<file path="src/rtl/alu_mc.sv">
// Multi-cycle ALU for the PIC16-style datapath: single-cycle logic/arith ops plus
// iterative unsigned shift-add multiply and restoring divide, with registered results.
module alu_mc #(
  parameter int WIDTH = 8
) (
  input  logic             clk,
  input  logic             rst,
  input  logic             start,
  input  logic [3:0]       op,
  input  logic [WIDTH-1:0] op_w,
  input  logic [WIDTH-1:0] op_lf,
  input  logic             carry_in,
  input  logic             alu_d,
  input  logic             alu_d_wr_en,
  input  logic             alu_status_wr_en,
  output logic             busy,
  output logic             done,
  output logic [WIDTH-1:0] alu_out,
  output logic [WIDTH-1:0] alu_out_hi,
  output logic             alu_out_w_wr_en,
  output logic             alu_out_f_wr_en,
  output logic             alu_out_z,
  output logic             alu_out_dc,
  output logic             alu_out_c,
  output logic             alu_out_z_wr_en,
  output logic             alu_out_dc_wr_en,
  output logic             alu_out_c_wr_en
);

  localparam int HALF = WIDTH / 2;
  localparam int CW   = $clog2(WIDTH + 1);

  typedef enum logic [1:0] {S_IDLE, S_ITER, S_DONE} state_t;
  typedef enum logic [3:0] {
    OP_ADD, OP_AND, OP_CLR, OP_COM, OP_DEC, OP_INC, OP_OR, OP_PASSLF,
    OP_PASSW, OP_RLF, OP_RRF, OP_SUB, OP_SWAPF, OP_XOR, OP_MUL, OP_DIV
  } op_t;

  state_t           r_state, w_state_nxt;
  op_t              w_op;
  logic             w_is_multi, w_accept;
  logic [CW-1:0]    r_cnt;
  logic             r_is_div;
  logic [WIDTH:0]   r_hi;
  logic [WIDTH-1:0] r_lo, r_opnd;
  logic             r_d, r_d_wr_en, r_st_wr_en;
  logic [2:0]       r_fmask;  // {z, dc, c}
  logic [WIDTH-1:0] r_out, r_out_hi;
  logic             r_z, r_dc, r_c;

  logic [WIDTH-1:0] w_res;
  logic [WIDTH:0]   w_sum;
  logic [4:0]       w_nib;
  logic             w_c, w_dc, w_z;
  logic [2:0]       w_mask;

  logic [WIDTH:0]   w_madd, w_rsh, w_hi_nxt;
  logic [WIDTH-1:0] w_lo_nxt;
  logic             w_ge;

  assign w_op       = op_t'(op);
  assign w_is_multi = (w_op == OP_MUL) || (w_op == OP_DIV);
  assign w_accept   = (r_state == S_IDLE) && start;

  // Single-cycle result, evaluated straight from the inputs at the accepting edge.
  // NOTE: every always_comb output gets a default first so no latch is inferred.
  always_comb begin
    w_res  = '0;
    w_c    = 1'b0;
    w_dc   = 1'b0;
    w_mask = 3'b000;
    w_sum  = {1'b0, op_w} + {1'b0, op_lf};
    w_nib  = {1'b0, op_w[3:0]} + {1'b0, op_lf[3:0]};
    case (w_op)
      OP_ADD:    begin w_res = w_sum[WIDTH-1:0]; w_c = w_sum[WIDTH]; w_dc = w_nib[4]; w_mask = 3'b111; end
      OP_AND:    begin w_res = op_w & op_lf;          w_mask = 3'b100; end
      OP_CLR:    begin w_res = '0;                    w_mask = 3'b100; end
      OP_COM:    begin w_res = ~op_lf;                w_mask = 3'b100; end
      OP_DEC:    begin w_res = op_lf - WIDTH'(1);     w_mask = 3'b100; end
      OP_INC:    begin w_res = op_lf + WIDTH'(1);     w_mask = 3'b100; end
      OP_OR:     begin w_res = op_w | op_lf;          w_mask = 3'b100; end
      OP_PASSLF: begin w_res = op_lf;                 w_mask = 3'b100; end
      OP_PASSW:  begin w_res = op_w;                  w_mask = 3'b100; end
      OP_RLF:    begin w_res = {op_lf[WIDTH-2:0], carry_in}; w_c = op_lf[WIDTH-1]; w_mask = 3'b001; end
      OP_RRF:    begin w_res = {carry_in, op_lf[WIDTH-1:1]}; w_c = op_lf[0];       w_mask = 3'b001; end
      OP_SUB:    begin
        w_res  = op_lf - op_w;
        w_c    = (op_lf >= op_w);
        w_dc   = (op_lf[3:0] >= op_w[3:0]);
        w_mask = 3'b111;
      end
      OP_SWAPF:  w_res = {op_lf[HALF-1:0], op_lf[WIDTH-1:HALF]};
      OP_XOR:    begin w_res = op_w ^ op_lf;          w_mask = 3'b100; end
      OP_MUL, OP_DIV: w_mask = 3'b101;
      default:   w_mask = 3'b000;
    endcase
  end
  assign w_z = (w_res == '0);

  // One iteration step: shift-add for mul, restoring shift-subtract for div.
  always_comb begin
    w_madd   = r_lo[0] ? (r_hi + {1'b0, r_opnd}) : r_hi;
    w_rsh    = {r_hi[WIDTH-1:0], r_lo[WIDTH-1]};
    w_ge     = (w_rsh >= {1'b0, r_opnd});
    w_hi_nxt = {1'b0, w_madd[WIDTH:1]};
    w_lo_nxt = {w_madd[0], r_lo[WIDTH-1:1]};
    if (r_is_div) begin
      w_hi_nxt = w_ge ? (w_rsh - {1'b0, r_opnd}) : w_rsh;
      w_lo_nxt = {r_lo[WIDTH-2:0], w_ge};
    end
  end

  // NOTE: sequential state uses non-blocking assignments so all registers update together.
  always_ff @(posedge clk or posedge rst) begin
    if (rst) r_state <= S_IDLE;
    else     r_state <= w_state_nxt;
  end

  always_comb begin
    w_state_nxt = r_state;
    case (r_state)
      S_IDLE:  if (start) w_state_nxt = w_is_multi ? S_ITER : S_DONE;
      S_ITER:  if (r_cnt == CW'(1)) w_state_nxt = S_DONE;
      S_DONE:  w_state_nxt = S_IDLE;
      default: w_state_nxt = S_IDLE;
    endcase
  end

  always_ff @(posedge clk or posedge rst) begin
    if (rst) begin
      r_cnt <= '0;  r_is_div <= 1'b0;
      r_hi  <= '0;  r_lo <= '0;  r_opnd <= '0;
      r_d   <= 1'b0; r_d_wr_en <= 1'b0; r_st_wr_en <= 1'b0; r_fmask <= '0;
      r_out <= '0;  r_out_hi <= '0;
      r_z   <= 1'b0; r_dc <= 1'b0; r_c <= 1'b0;
    end else if (w_accept) begin
      r_d        <= alu_d;
      r_d_wr_en  <= alu_d_wr_en;
      r_st_wr_en <= alu_status_wr_en;
      r_fmask    <= w_mask;
      r_is_div   <= (w_op == OP_DIV);
      r_cnt      <= CW'(WIDTH);
      r_hi       <= '0;
      r_lo       <= op_lf;
      r_opnd     <= op_w;
      if (!w_is_multi) begin
        r_out    <= w_res;
        r_out_hi <= '0;
        r_z      <= w_z;
        r_dc     <= w_dc;
        r_c      <= w_c;
      end
    end else if (r_state == S_ITER) begin
      r_cnt <= r_cnt - CW'(1);
      r_hi  <= w_hi_nxt;
      r_lo  <= w_lo_nxt;
      if (r_cnt == CW'(1)) begin
        r_out    <= w_lo_nxt;
        r_out_hi <= w_hi_nxt[WIDTH-1:0];
        r_dc     <= 1'b0;
        if (r_is_div) begin
          // A zero divisor naturally yields all-ones quotient and remainder = dividend.
          r_z <= (w_lo_nxt == '0);
          r_c <= (r_opnd != '0);
        end else begin
          r_z <= (w_hi_nxt == '0) && (w_lo_nxt == '0);
          r_c <= (w_hi_nxt != '0);
        end
      end
    end
  end

  always_comb begin
    busy             = (r_state == S_ITER);
    done             = (r_state == S_DONE);
    alu_out_w_wr_en  = done & r_d_wr_en & ~r_d;
    alu_out_f_wr_en  = done & r_d_wr_en &  r_d;
    alu_out_z_wr_en  = done & r_st_wr_en & r_fmask[2];
    alu_out_dc_wr_en = done & r_st_wr_en & r_fmask[1];
    alu_out_c_wr_en  = done & r_st_wr_en & r_fmask[0];
  end

  assign alu_out    = r_out;
  assign alu_out_hi = r_out_hi;
  assign alu_out_z  = r_z;
  assign alu_out_dc = r_dc;
  assign alu_out_c  = r_c;

endmodule

</file>
<file path="config.mk">
export PLATFORM = ihp-sg13g2
export DESIGN_NAME = alu_mc
export DESIGN_NICKNAME = d
export VERILOG_FILES = /design/src/rtl/alu_mc.sv
export SDC_FILE = /design/constraint.sdc
export NUM_CORES = 1
export LEC_CHECK = 0
export ABC_AREA = 1
export BUFFER_PORTS_ARGS = -buffer_cell sg13g2_buf_2
export CAP_MARGIN = 20
export CORE_UTILIZATION = 50
export CTS_CLUSTER_DIAMETER = 40
export DETAILED_ROUTE_END_ITERATION = 6
export PLACE_DENSITY_LB_ADDON = 0.1
export SLEW_MARGIN = 5
export SYNTH_ARGS = -nofsm -noshare
export SYNTH_HDL_FRONTEND = slang
export SYNTH_SLANG_ARGS = --single-unit
</file>
<file path="constraint.sdc">
create_clock -name clk -period 3.2 [get_ports clk]
set_input_delay 0.16 -clock clk [delete_from_list [all_inputs] [get_ports clk]]
set_output_delay 0.16 -clock clk [all_outputs]
set_load 0.01 [all_outputs]
</file>
==> flow_metrics.env, run 1 <==
export IMPL_ys_ff_latch=57
export IMPL_track_usage_pct=10.6
export IMPL_crit_arrival_ns=2.58
export IMPL_whs_ns=0.0693
export IMPL_drv_cap=0
export IMPL_drive_gt1_share_pct=12.6
export IMPL_hold_viol=0
export IMPL_num_rows=34
export IMPL_p_clk_share_pct=19.9
export IMPL_critPathKind="reg2reg"
export IMPL_wl_per_cell_um=25.8
export IMPL_seq_power_share_pct=45.2
export IMPL_syn_area_um2=8700
export IMPL_p_sw_share_pct=33.1
export IMPL_synthToLayoutAreaGrowth_pct=10.1
export IMPL_cellPowerDensity_nw_per_um2=320
export IMPL_stdcell_count=834
export IMPL_synth_largest_area_cell="dfrbpq_1"
export IMPL_globalplace_congestion=0.530
export IMPL_worstHoldPathType="in2reg"
export IMPL_grt_pass1_wl_mm=33.8
export IMPL_start_kind="register"
export IMPL_end_kind="register"
export IMPL_ant_nets=0
export IMPL_synthFlopType="dfrbpq_1"
export IMPL_clk_path_buf_depth=2
export IMPL_synth_warnings=1
export IMPL_status="complete, but fails checks"
export IMPL_wl_metal3_mm=8.73
export IMPL_core_area_um2=16900
export IMPL_setup_viol=0
export IMPL_fin_tns_setup_ns=0
export IMPL_r2r_cells=21
export IMPL_initial_core_util_pct=51.5
export IMPL_vias_per_cell=6.43
export IMPL_vias=5364
export IMPL_die_area_um2=27900
export IMPL_clock_latency_ns=0.33
export IMPL_p_switching_w=0.00101
export IMPL_combPwrFrac_pct=34.9
export IMPL_yosysMostFrequentCell="nand2_1"
export IMPL_h_tree_depth=4
export IMPL_ir_drop_mv=6.19
export IMPL_syn_inst=755
export IMPL_clock_sinks=57
export IMPL_avgSynthCellArea_um2=11.5
export IMPL_clk_pin_slew_ns=0.03
export IMPL_io_buffer_count=52
export IMPL_grt_max_degree=17
export IMPL_dp_cells=807
export IMPL_taps=0
export IMPL_wl_metal2_mm=11.1
export IMPL_die_w_um=167
export IMPL_fin_nets=856
export IMPL_ys_top_cells_by_count="nand2_1 (164), inv_1 (91), nor2_1 (90)"
export IMPL_timing_worst_slew_pin_value_ns=0.391
export IMPL_die_h_um=167
export IMPL_internal_power_w=0.00205
export IMPL_fin_skew_ns=0.00452
export IMPL_grt_antenna_before_repair=0
export IMPL_metal4WireLength_mm=1.60
export IMPL_cts_tree="built"
export IMPL_rsz0062_at_grt="false"
export IMPL_ys_types=33
export IMPL_worst_path_max_fanout=8
export IMPL_cts_buffers=17
export IMPL_slew_violations=0
export IMPL_cp_required_ns=3.41
export IMPL_cts_repair_resized=0
export IMPL_leakagePower_nw=491
export IMPL_syn_nets=782
export IMPL_routed_wl_mm=21.5
export IMPL_violations="fanout limit"
export IMPL_clockRootBuffer="buf_4"
export IMPL_final_core_util_pct=56.6
export IMPL_hold_path_cell_count=3
export IMPL_overflow=0
export IMPL_dr_pass1_iters=5
export IMPL_antennaDiodeCount=0
export IMPL_fmax_mhz=421
export IMPL_worst_slew_margin_rel_pct=84.4
export IMPL_grt_pass1_vias=5079
export IMPL_yosysSeqAreaShare_pct=32.1
export IMPL_drv_fanout=1
export IMPL_synth_area_leaders="dfrbpq_1 (32%), nand2_1 (14%), o21ai_1 (8.0%)"
export IMPL_drc=0
export IMPL_post_dp_hpwl_mm=17.3
export IMPL_io_pins=53
export IMPL_drt_iter0_drc=458
export IMPL_fin_crit_ns=2.37
export IMPL_fin_crit_sh_pct=74.2
export IMPL_synth_top_cell_area_share_pct=32.1
what timing repair did:
item                                   in CTS  in global routing
setup buffers                               0                  0
hold buffers                                0                  3
endpoints found under the hold margin       0                  3
power groups by stage:
stage	registers (W)	clock network (W)	logic, W
finish	0.00138	0.000608	0.00107
global route	0.00141	0.000648	0.00120
CTS	0.00139	0.000614	0.00106
detailed placement	0.00139	0	0.00105
global placement	0.00139	0	0.00104
floorplan	0.00133	0	0.000828
cell families (layout without fill, tap and decap cells):
group	count (synthesis)	in the layout	share of synthesized area (%)
xor+xnor	24	24	4.01
simple gates	398	398	37.4
mux	3	3	0.626
compound gates	143	143	16.0
flops	57	57	32.1
buf+inv	130	209	9.85
critical path, cell delays in order, from the launching register on:
cell and delay, ns:
dfrbpq_1 0.25, inv_2 0.05, nor2_2 0.04, o21ai_1 0.17, nand2_2 0.08, nand2_2 0.05, nand2_2 0.05, nand3_1 0.06
nand3_1 0.12, nand3_1 0.08, nand3_1 0.28, nand2_2 0.10, buf_1 0.20, nand2_1 0.08, nor2b_1 0.09, nor2b_2 0.10
nand2_1 0.07, nor2_1 0.06, nand3_1 0.08, nand2_1 0.07, nand2_1 0.09, a21oi_2 0.07
stage by stage:
stage,worst slack [ns],cell area (um^2),total power (W)
after floorplan,1.45,8700,0.00216
after global placement,0.863,9100,0.00243
after detailed placement,0.870,9100,0.00245
after CTS,0.864,9530,0.00306
after global routing,0.590,9570,0.00326
final,0.826,9570,0.00306
area by class of cell:
cell class,instances,area [um^2]
clock inverter,7,38.1
fill,1042,7330
inverter,95,528
timing repair buffer,90,775
multi-input combinational,568,5050
clock buffer,17,392
sequential,57,2790
routing by layer:
layer / global-route usage, % / up-vias / share of wire, %
Metal1: - / 2628 / -
Metal5: 0 / - / 0.22
Metal2: 28.4 / 2462 / 52
Metal4: 0.785 / 11 / 7.5
Metal3: 15.0 / 263 / 41
cells in the final DEF, fill, tap and decap left out, drive strengths merged, types with 7 or more instances in the layout:
cell / n
a221oi: 7
buf: 104
nand2b: 18
a21oi: 45
nor3: 7
nand2: 179
nor2: 97
o21ai: 77
nand3: 54
xnor2: 19
dfrbpq: 57
nand4: 10
a22oi: 12
nor2b: 19
inv: 102
registers in the layout, summed over array words and instances (netlist names), 2 cells and up:
name,cells
alu_out,8
alu_out_hi,8
r_cnt,4
r_fmask,3
r_hi,9
r_lo,8
r_opnd,8
r_state,2
worst paths after layout:
path	start	endpoint	slack [ns]
setup / recovery	r_opnd[0]	alu_out_z	0.83
hold / removal	op_w[1]	r_opnd[1]	0.07
setup reg to reg	r_opnd[0]	alu_out_z	0.83
hold reg to reg	alu_out_hi[2]	alu_out_hi[2]	0.29
max in group asynchronous	rst	r_cnt[2]	2.13
min in group asynchronous	rst	alu_out_hi[5]	0.14
(Power assumes the default switching activity.)
==> run 2, diff against run 1 <==
clock period = 2.42 ns   (was 3.2 ns; I/O delays follow)
==> run 2 against run 1 <==
Clock skew is 0.0051 ns higher. Via count is 0.19% higher. Sequential power is 33% higher. The run still ends with fanout limit unresolved. First-iteration DRC count is 0.87% higher. Critical path depth stayed put. Largest power group unchanged. Clock power is 30% higher.
==> flow_metrics.env, run 2 (same netlist as run 1, synthesis figures left out) <==
export IMPL_status="complete, but fails checks"
export IMPL_violations="fanout limit"
export IMPL_top_register="r_hi"
export IMPL_num_rows=34
export IMPL_grt_max_degree=17
export IMPL_stdcell_area_um2=9640
export IMPL_grt_pass1_wl_mm=33.5
export IMPL_wl_per_cell_um=25.2
export IMPL_core_area_um2=16900
export IMPL_crit_arrival_ns=2.37
export IMPL_rr_endpoint="alu_out_z"
export IMPL_setup_slack_ns=0.246
export IMPL_globalplace_congestion=0.555
export IMPL_p_switching_w=0.00132
export IMPL_clk_path_buf_depth=2
export IMPL_internal_power_w=0.00271
export IMPL_die_h_um=167
export IMPL_hold_path_end="r_lo[5]"
export IMPL_seq_power_share_pct=45.3
export IMPL_critPathKind="reg2reg"
export IMPL_cp_required_ns=2.62
export IMPL_worst_path_max_fanout=8
export IMPL_combPwrFrac_pct=35.1
export IMPL_end_kind="register"
export IMPL_synthToLayoutAreaGrowth_pct=10.8
export IMPL_placed_cell_area_um2=9160
export IMPL_setup_viol=0
export IMPL_cts_buffers=17
export IMPL_fin_crit_sh_pct=89.8
export IMPL_cts_tree="built"
export IMPL_cellPowerDensity_nw_per_um2=418
export IMPL_dp_cells=816
export IMPL_fin_nets=865
export IMPL_stdcell_count=843
export IMPL_fin_tns_setup_ns=0
export IMPL_die_w_um=167
export IMPL_drv_fanout=1
export IMPL_clock_sinks=57
export IMPL_final_common_cell="nand2_1"
export IMPL_routed_wl_mm=21.3
export IMPL_clockRootBuffer="buf_4"
export IMPL_vias_per_cell=6.37
export IMPL_p_clk_share_pct=19.6
export IMPL_largest_register_ffs=9
export IMPL_worst_slew_margin_rel_pct=84.3
export IMPL_leakagePower_nw=487
export IMPL_vias=5374
export IMPL_drive_gt1_share_pct=12.5
export IMPL_h_tree_depth=4
export IMPL_io_buffer_count=52
export IMPL_fin_crit_ns=2.17
export IMPL_fin_skew_ns=0.00963
export IMPL_start_kind="register"
export IMPL_drt_iter0_drc=462
export IMPL_drv_cap=0
export IMPL_drc=0
export IMPL_rsz0062_at_grt="false"
export IMPL_clk_pin_slew_ns=0.03
export IMPL_r2r_cells=21
export IMPL_cts_repair_resized=0
export IMPL_fmax_mhz=460
export IMPL_clock_latency_ns=0.33
export IMPL_taps=0
export IMPL_post_dp_hpwl_mm=17.3
export IMPL_hold_viol=0
export IMPL_grt_pass1_vias=5053
export IMPL_place_ws_ns=0.290
export IMPL_grt_antenna_before_repair=0
export IMPL_dr_pass1_iters=5
export IMPL_worstHoldPathType="in2reg"
export IMPL_ir_drop_mv=8.88
export IMPL_overflow=0
export IMPL_track_usage_pct=10.4
export IMPL_layout_common_cells="nand2_1 (164), inv_1 (98), nor2_1 (90)"
export IMPL_p_sw_share_pct=32.8
export IMPL_ant_nets=0
export IMPL_slew_violations=0
export IMPL_antennaDiodeCount=0
export IMPL_r2r_setup_slack_ns=0.25
export IMPL_post_cts_setup_buffer_count=0
export IMPL_io_pins=53
export IMPL_die_area_um2=27900
export IMPL_timing_worst_slew_pin_value_ns=0.395
export IMPL_hold_path_cell_count=3
export IMPL_hp_start="op_lf[5]"
export IMPL_initial_core_util_pct=51.5
export IMPL_crit_reg2reg_launch="r_opnd[0]"
## run 2: critical path, stage by stage (launching register included)
cell,delay (ns)
dfrbpq_1,0.25
inv_2,0.05
nor2_2,0.04
o21ai_1,0.17
nand2_2,0.08
nand2_2,0.05
nand2_2,0.05
nand3_1,0.06
nand3_1,0.12
nand3_1,0.08
nand3_1,0.11
nand2_2,0.07
buf_1,0.19
nand2_1,0.08
nor2b_1,0.09
nor2b_2,0.10
nand2_1,0.07
nor2_1,0.06
nand3_1,0.08
nand2_1,0.09
nand2_1,0.10
a21oi_2,0.07
## run 2: repair_timing
item | 4_1_cts | 5_1_grt
hold buffers | 3 | 0
hold endpoints to repair | 3 | 0
endpoints found under the setup margin | 0 | 0
## run 2: power groups by stage
| stage | clock network, W | logic, W | registers [W] |
|---|---|---|---|
| 5_1_grt | 0.000845 | 0.00159 | 0.00186 |
| 3_5_place_dp | 0 | 0.00140 | 0.00184 |
| 4_1_cts | 0.000801 | 0.00141 | 0.00183 |
| 3_3_place_gp | 0 | 0.00137 | 0.00184 |
| 6_report | 0.000789 | 0.00142 | 0.00183 |
| 2_1_floorplan | 0 | 0.00110 | 0.00176 |
## run 2: layer usage
metal / GRT usage, % / vias to the layer above / routed length [um]
Metal1: - / 2656 / -
Metal2: 28.3 / 2467 / 11200
Metal5: 0 / - / 23
Metal4: 0.294 / 4 / 1360
Metal3: 14.7 / 247 / 8640
## run 2: cell type report
cell class | count | area [um^2]
clock buffer | 17 | 392
inverter | 95 | 528
multi-input combinational | 568 | 5050
clock inverter | 7 | 38.1
fill | 1037 | 7260
sequential | 57 | 2790
timing repair buffer | 99 | 840
## run 2: worst max path at each step
| stage | start | to | slack, ns | depth (start not counted) |
|---|---|---|---|---|
| after floorplan | r_opnd[0] | alu_out_z | 0.67 | 23 |
| after global placement | r_opnd[0] | alu_out_z | 0.33 | 20 |
| after detailed placement | r_opnd[0] | alu_out_z | 0.29 | 20 |
| after CTS | r_opnd[0] | alu_out_z | 0.27 | 20 |
| after global routing | r_opnd[0] | alu_out_z | 0.02 | 21 |
| final | r_opnd[0] | alu_out_z | 0.25 | 21 |
## run 2: per-stage QoR
stage	util, %	total power (W)	hold WS, ns
floorplan	-	0.00286	0.226
global placement	54.2	0.00321	0.279
detailed placement	54.2	0.00324	0.287
CTS	57.0	0.00404	0.0268
global route	57.0	0.00429	0.0174
finish	57.0	0.00403	0.0330
==> run 3, diff against run 2 <==
CORE_ASPECT_RATIO = 1.25   (was not set)
clock period = 2.2 ns   (was 2.42 ns; I/O delays follow)
==> run 3 against run 2 <==
The flow still finishes with violations (fanout limit). Worst hold slack lost 0.017 ns. Clock power grew 90%. First-iteration DRC count shrank 4.1%. Count of clock-buffer cells in the layout is the same. Clock skew shrank 0.0012 ns. Non-clock buffer count grew 4. Cell area grew 3.9%. Core utilization grew 2.3 points. Sequential power grew 9.8%. Global-route usage grew 0.28 points. Critical path type unchanged. Critical endpoint unchanged.
==> flow_metrics.env, run 3 (same netlist as run 1, synthesis figures left out) <==
export IMPL_clock_latency_ns=0.29
export IMPL_worst_slew_margin_rel_pct=84.1
export IMPL_rr_endpoint="alu_out_z"
export IMPL_clk_path_buf_depth=2
export IMPL_core_area_um2=16900
export IMPL_grt_max_degree=17
export IMPL_grt_pass1_wl_mm=33.9
export IMPL_cellPowerDensity_nw_per_um2=510
export IMPL_drv_cap=0
export IMPL_startpoint="r_opnd[1]"
export IMPL_fin_nets=869
export IMPL_cp_cell_sequence="inv_2, nor2_2, o21ai_1, nand2_2, nand2_2, nand2_2, nand3_1, nand3_1, nand3_1, nand3_1, nand2_2, buf_1, nand2_2, nor2b_1, nor2b_2, nand2_1, nor2_1, nand3_1, nand2_1, nand2_1, a21oi_2"
export IMPL_status="complete, but fails checks"
export IMPL_routed_wl_mm=21.5
export IMPL_fin_tns_setup_ns=0
export IMPL_drt_iter0_drc=443
export IMPL_fin_crit_sh_pct=89.0
export IMPL_ant_nets=0
export IMPL_slowest_delay_ns=0.22
export IMPL_nFillCells=981
export IMPL_cts_tree="built"
export IMPL_die_h_um=182
export IMPL_track_usage_pct=10.7
export IMPL_clock_sinks=57
export IMPL_fin_crit_ns=1.96
export IMPL_ir_drop_mv=18.0
export IMPL_crit_reg2reg_launch="r_opnd[1]"
export IMPL_end_kind="register"
export IMPL_final_common_cell="nand2_1"
export IMPL_register_area_um2=2790
export IMPL_cts_buffers=17
export IMPL_drive_gt1_share_pct=13.0
export IMPL_io_buffer_count=52
export IMPL_largest_register_ffs=9
export IMPL_hold_viol=0
export IMPL_setup_viol=0
export IMPL_drc=0
export IMPL_overflow=0
export IMPL_multi_input_area_um2=5050
export IMPL_taps=0
export IMPL_initial_core_util_pct=51.5
export IMPL_crit_arrival_ns=2.13
export IMPL_grt_antenna_before_repair=0
export IMPL_post_dp_hpwl_mm=17.4
export IMPL_wl_per_cell_um=25.3
export IMPL_clockRootBuffer="buf_8"
export IMPL_r2r_cells=21
export IMPL_start_kind="register"
export IMPL_antennaDiodeCount=0
export IMPL_io_pins=53
export IMPL_crit_slowest_cell="dfrbpq_1"
export IMPL_rsz0062_at_grt="false"
export IMPL_r2r_setup_slack_ns=0.24
export IMPL_die_area_um2=27900
export IMPL_num_rows=38
export IMPL_vias=5435
export IMPL_violations="fanout limit"
export IMPL_die_w_um=153
export IMPL_clk_pin_slew_ns=0.03
export IMPL_slew_violations=0
export IMPL_fin_skew_ns=0.00846
export IMPL_endpoint="alu_out_z"
export IMPL_dr_pass1_iters=5
export IMPL_drv_fanout=1
export IMPL_globalplace_congestion=0.501
export IMPL_worst_path_max_fanout=5
export IMPL_h_tree_depth=4
export IMPL_vias_per_cell=6.42
export IMPL_fmax_mhz=511
export IMPL_top_register="r_hi"
export IMPL_design_power_total_w=0.00511
export IMPL_critPathKind="reg2reg"
export IMPL_timing_worst_slew_pin_value_ns=0.399
export IMPL_cp_required_ns=2.37
export IMPL_leakagePower_nw=479
export IMPL_worstHoldPathType="in2reg"
export IMPL_synthToLayoutAreaGrowth_pct=15.2
export IMPL_grt_pass1_vias=5014
export IMPL_layout_common_cells="nand2_1 (163), inv_1 (97), nor2_1 (90)"
[run 3: changes by cell type in the layout (fill, tap and decap cells not counted)]
| cell | before | now |
|---|---|---|
| buf_16 | 0 | 16 |
| buf_8 | 16 | 1 |
| buf_1 | 44 | 47 |
| buf_2 | 52 | 55 |
| dlygate4sd3_1 | 3 | 1 |
| buf_4 | 1 | 0 |
| inv_1 | 98 | 97 |
| inv_2 | 3 | 4 |
| nand2_1 | 164 | 163 |
| nand2_2 | 15 | 16 |
[run 3: how the worst min path moves through the flow]
stage                     start  slack (ns)            end  depth (start not counted)
6_report       alu_status_wr_en        0.02     r_st_wr_en                          2
5_1_grt        alu_status_wr_en       0.003     r_st_wr_en                          2
4_1_cts        alu_status_wr_en       0.003     r_st_wr_en                          2
3_5_place_dp      alu_out_hi[2]        0.29  alu_out_hi[2]                          2
3_3_place_gp      alu_out_hi[2]        0.28  alu_out_hi[2]                          2
2_1_floorplan             op[3]        0.22       r_is_div                          2
[run 3: repair_timing]
action / CTS / global route
hold buffers: 1 / 0
setup buffers: 0 / 6
setup endpoints to repair: 0 / 2
resized for setup: 0 / 4
endpoints found under the hold margin: 1 / 0
[run 3: layout make-up]
cell class | instances | share of cell area (%)
clock buffer | 17 | 7.48
clock inverter | 7 | 0.380
inverter | 95 | 5.29
multi-input combinational | 568 | 50.4
sequential | 57 | 27.9
timing repair buffer | 103 | 8.55
[run 3: per-stage QoR]
step,util [%],setup WS (ns),hold slack [ns],instance area (um^2),instances
finish,59.3,0.242,0.0156,10000,847
global route,59.3,0.00212,0.00262,10000,847
CTS,59.0,0.121,0.00296,9970,841
detailed placement,54.2,0.0626,0.286,9160,816
global placement,54.2,0.0239,0.280,9160,816
floorplan,-,0.452,0.215,8700,755
[run 3: power by group]
part | switching (W) | internal (W)
Clock | 0.000408 | 0.00109
Combinational | 0.000960 | 0.000635
Sequential | 0.000194 | 0.00182
[run 3: worst max-delay path: cells and delay by family, from the launching register on]
| kind | cells | cell delay [ns] |
|---|---|---|
| buffers and inverters | 2 | 0.16 |
| and+or+nand+nor | 17 | 1.28 |
| DFF | 1 | 0.22 |
| AOI/OAI and AO/OA | 2 | 0.19 |
[run 3: metal layers]
layer	wire, um	GRT usage (%)	vias to the layer above
Metal3	7850	13.4	305
Metal5	25	0	-
Metal1	-	-	2664
Metal4	1910	0.327	6
Metal2	11700	31.2	2460
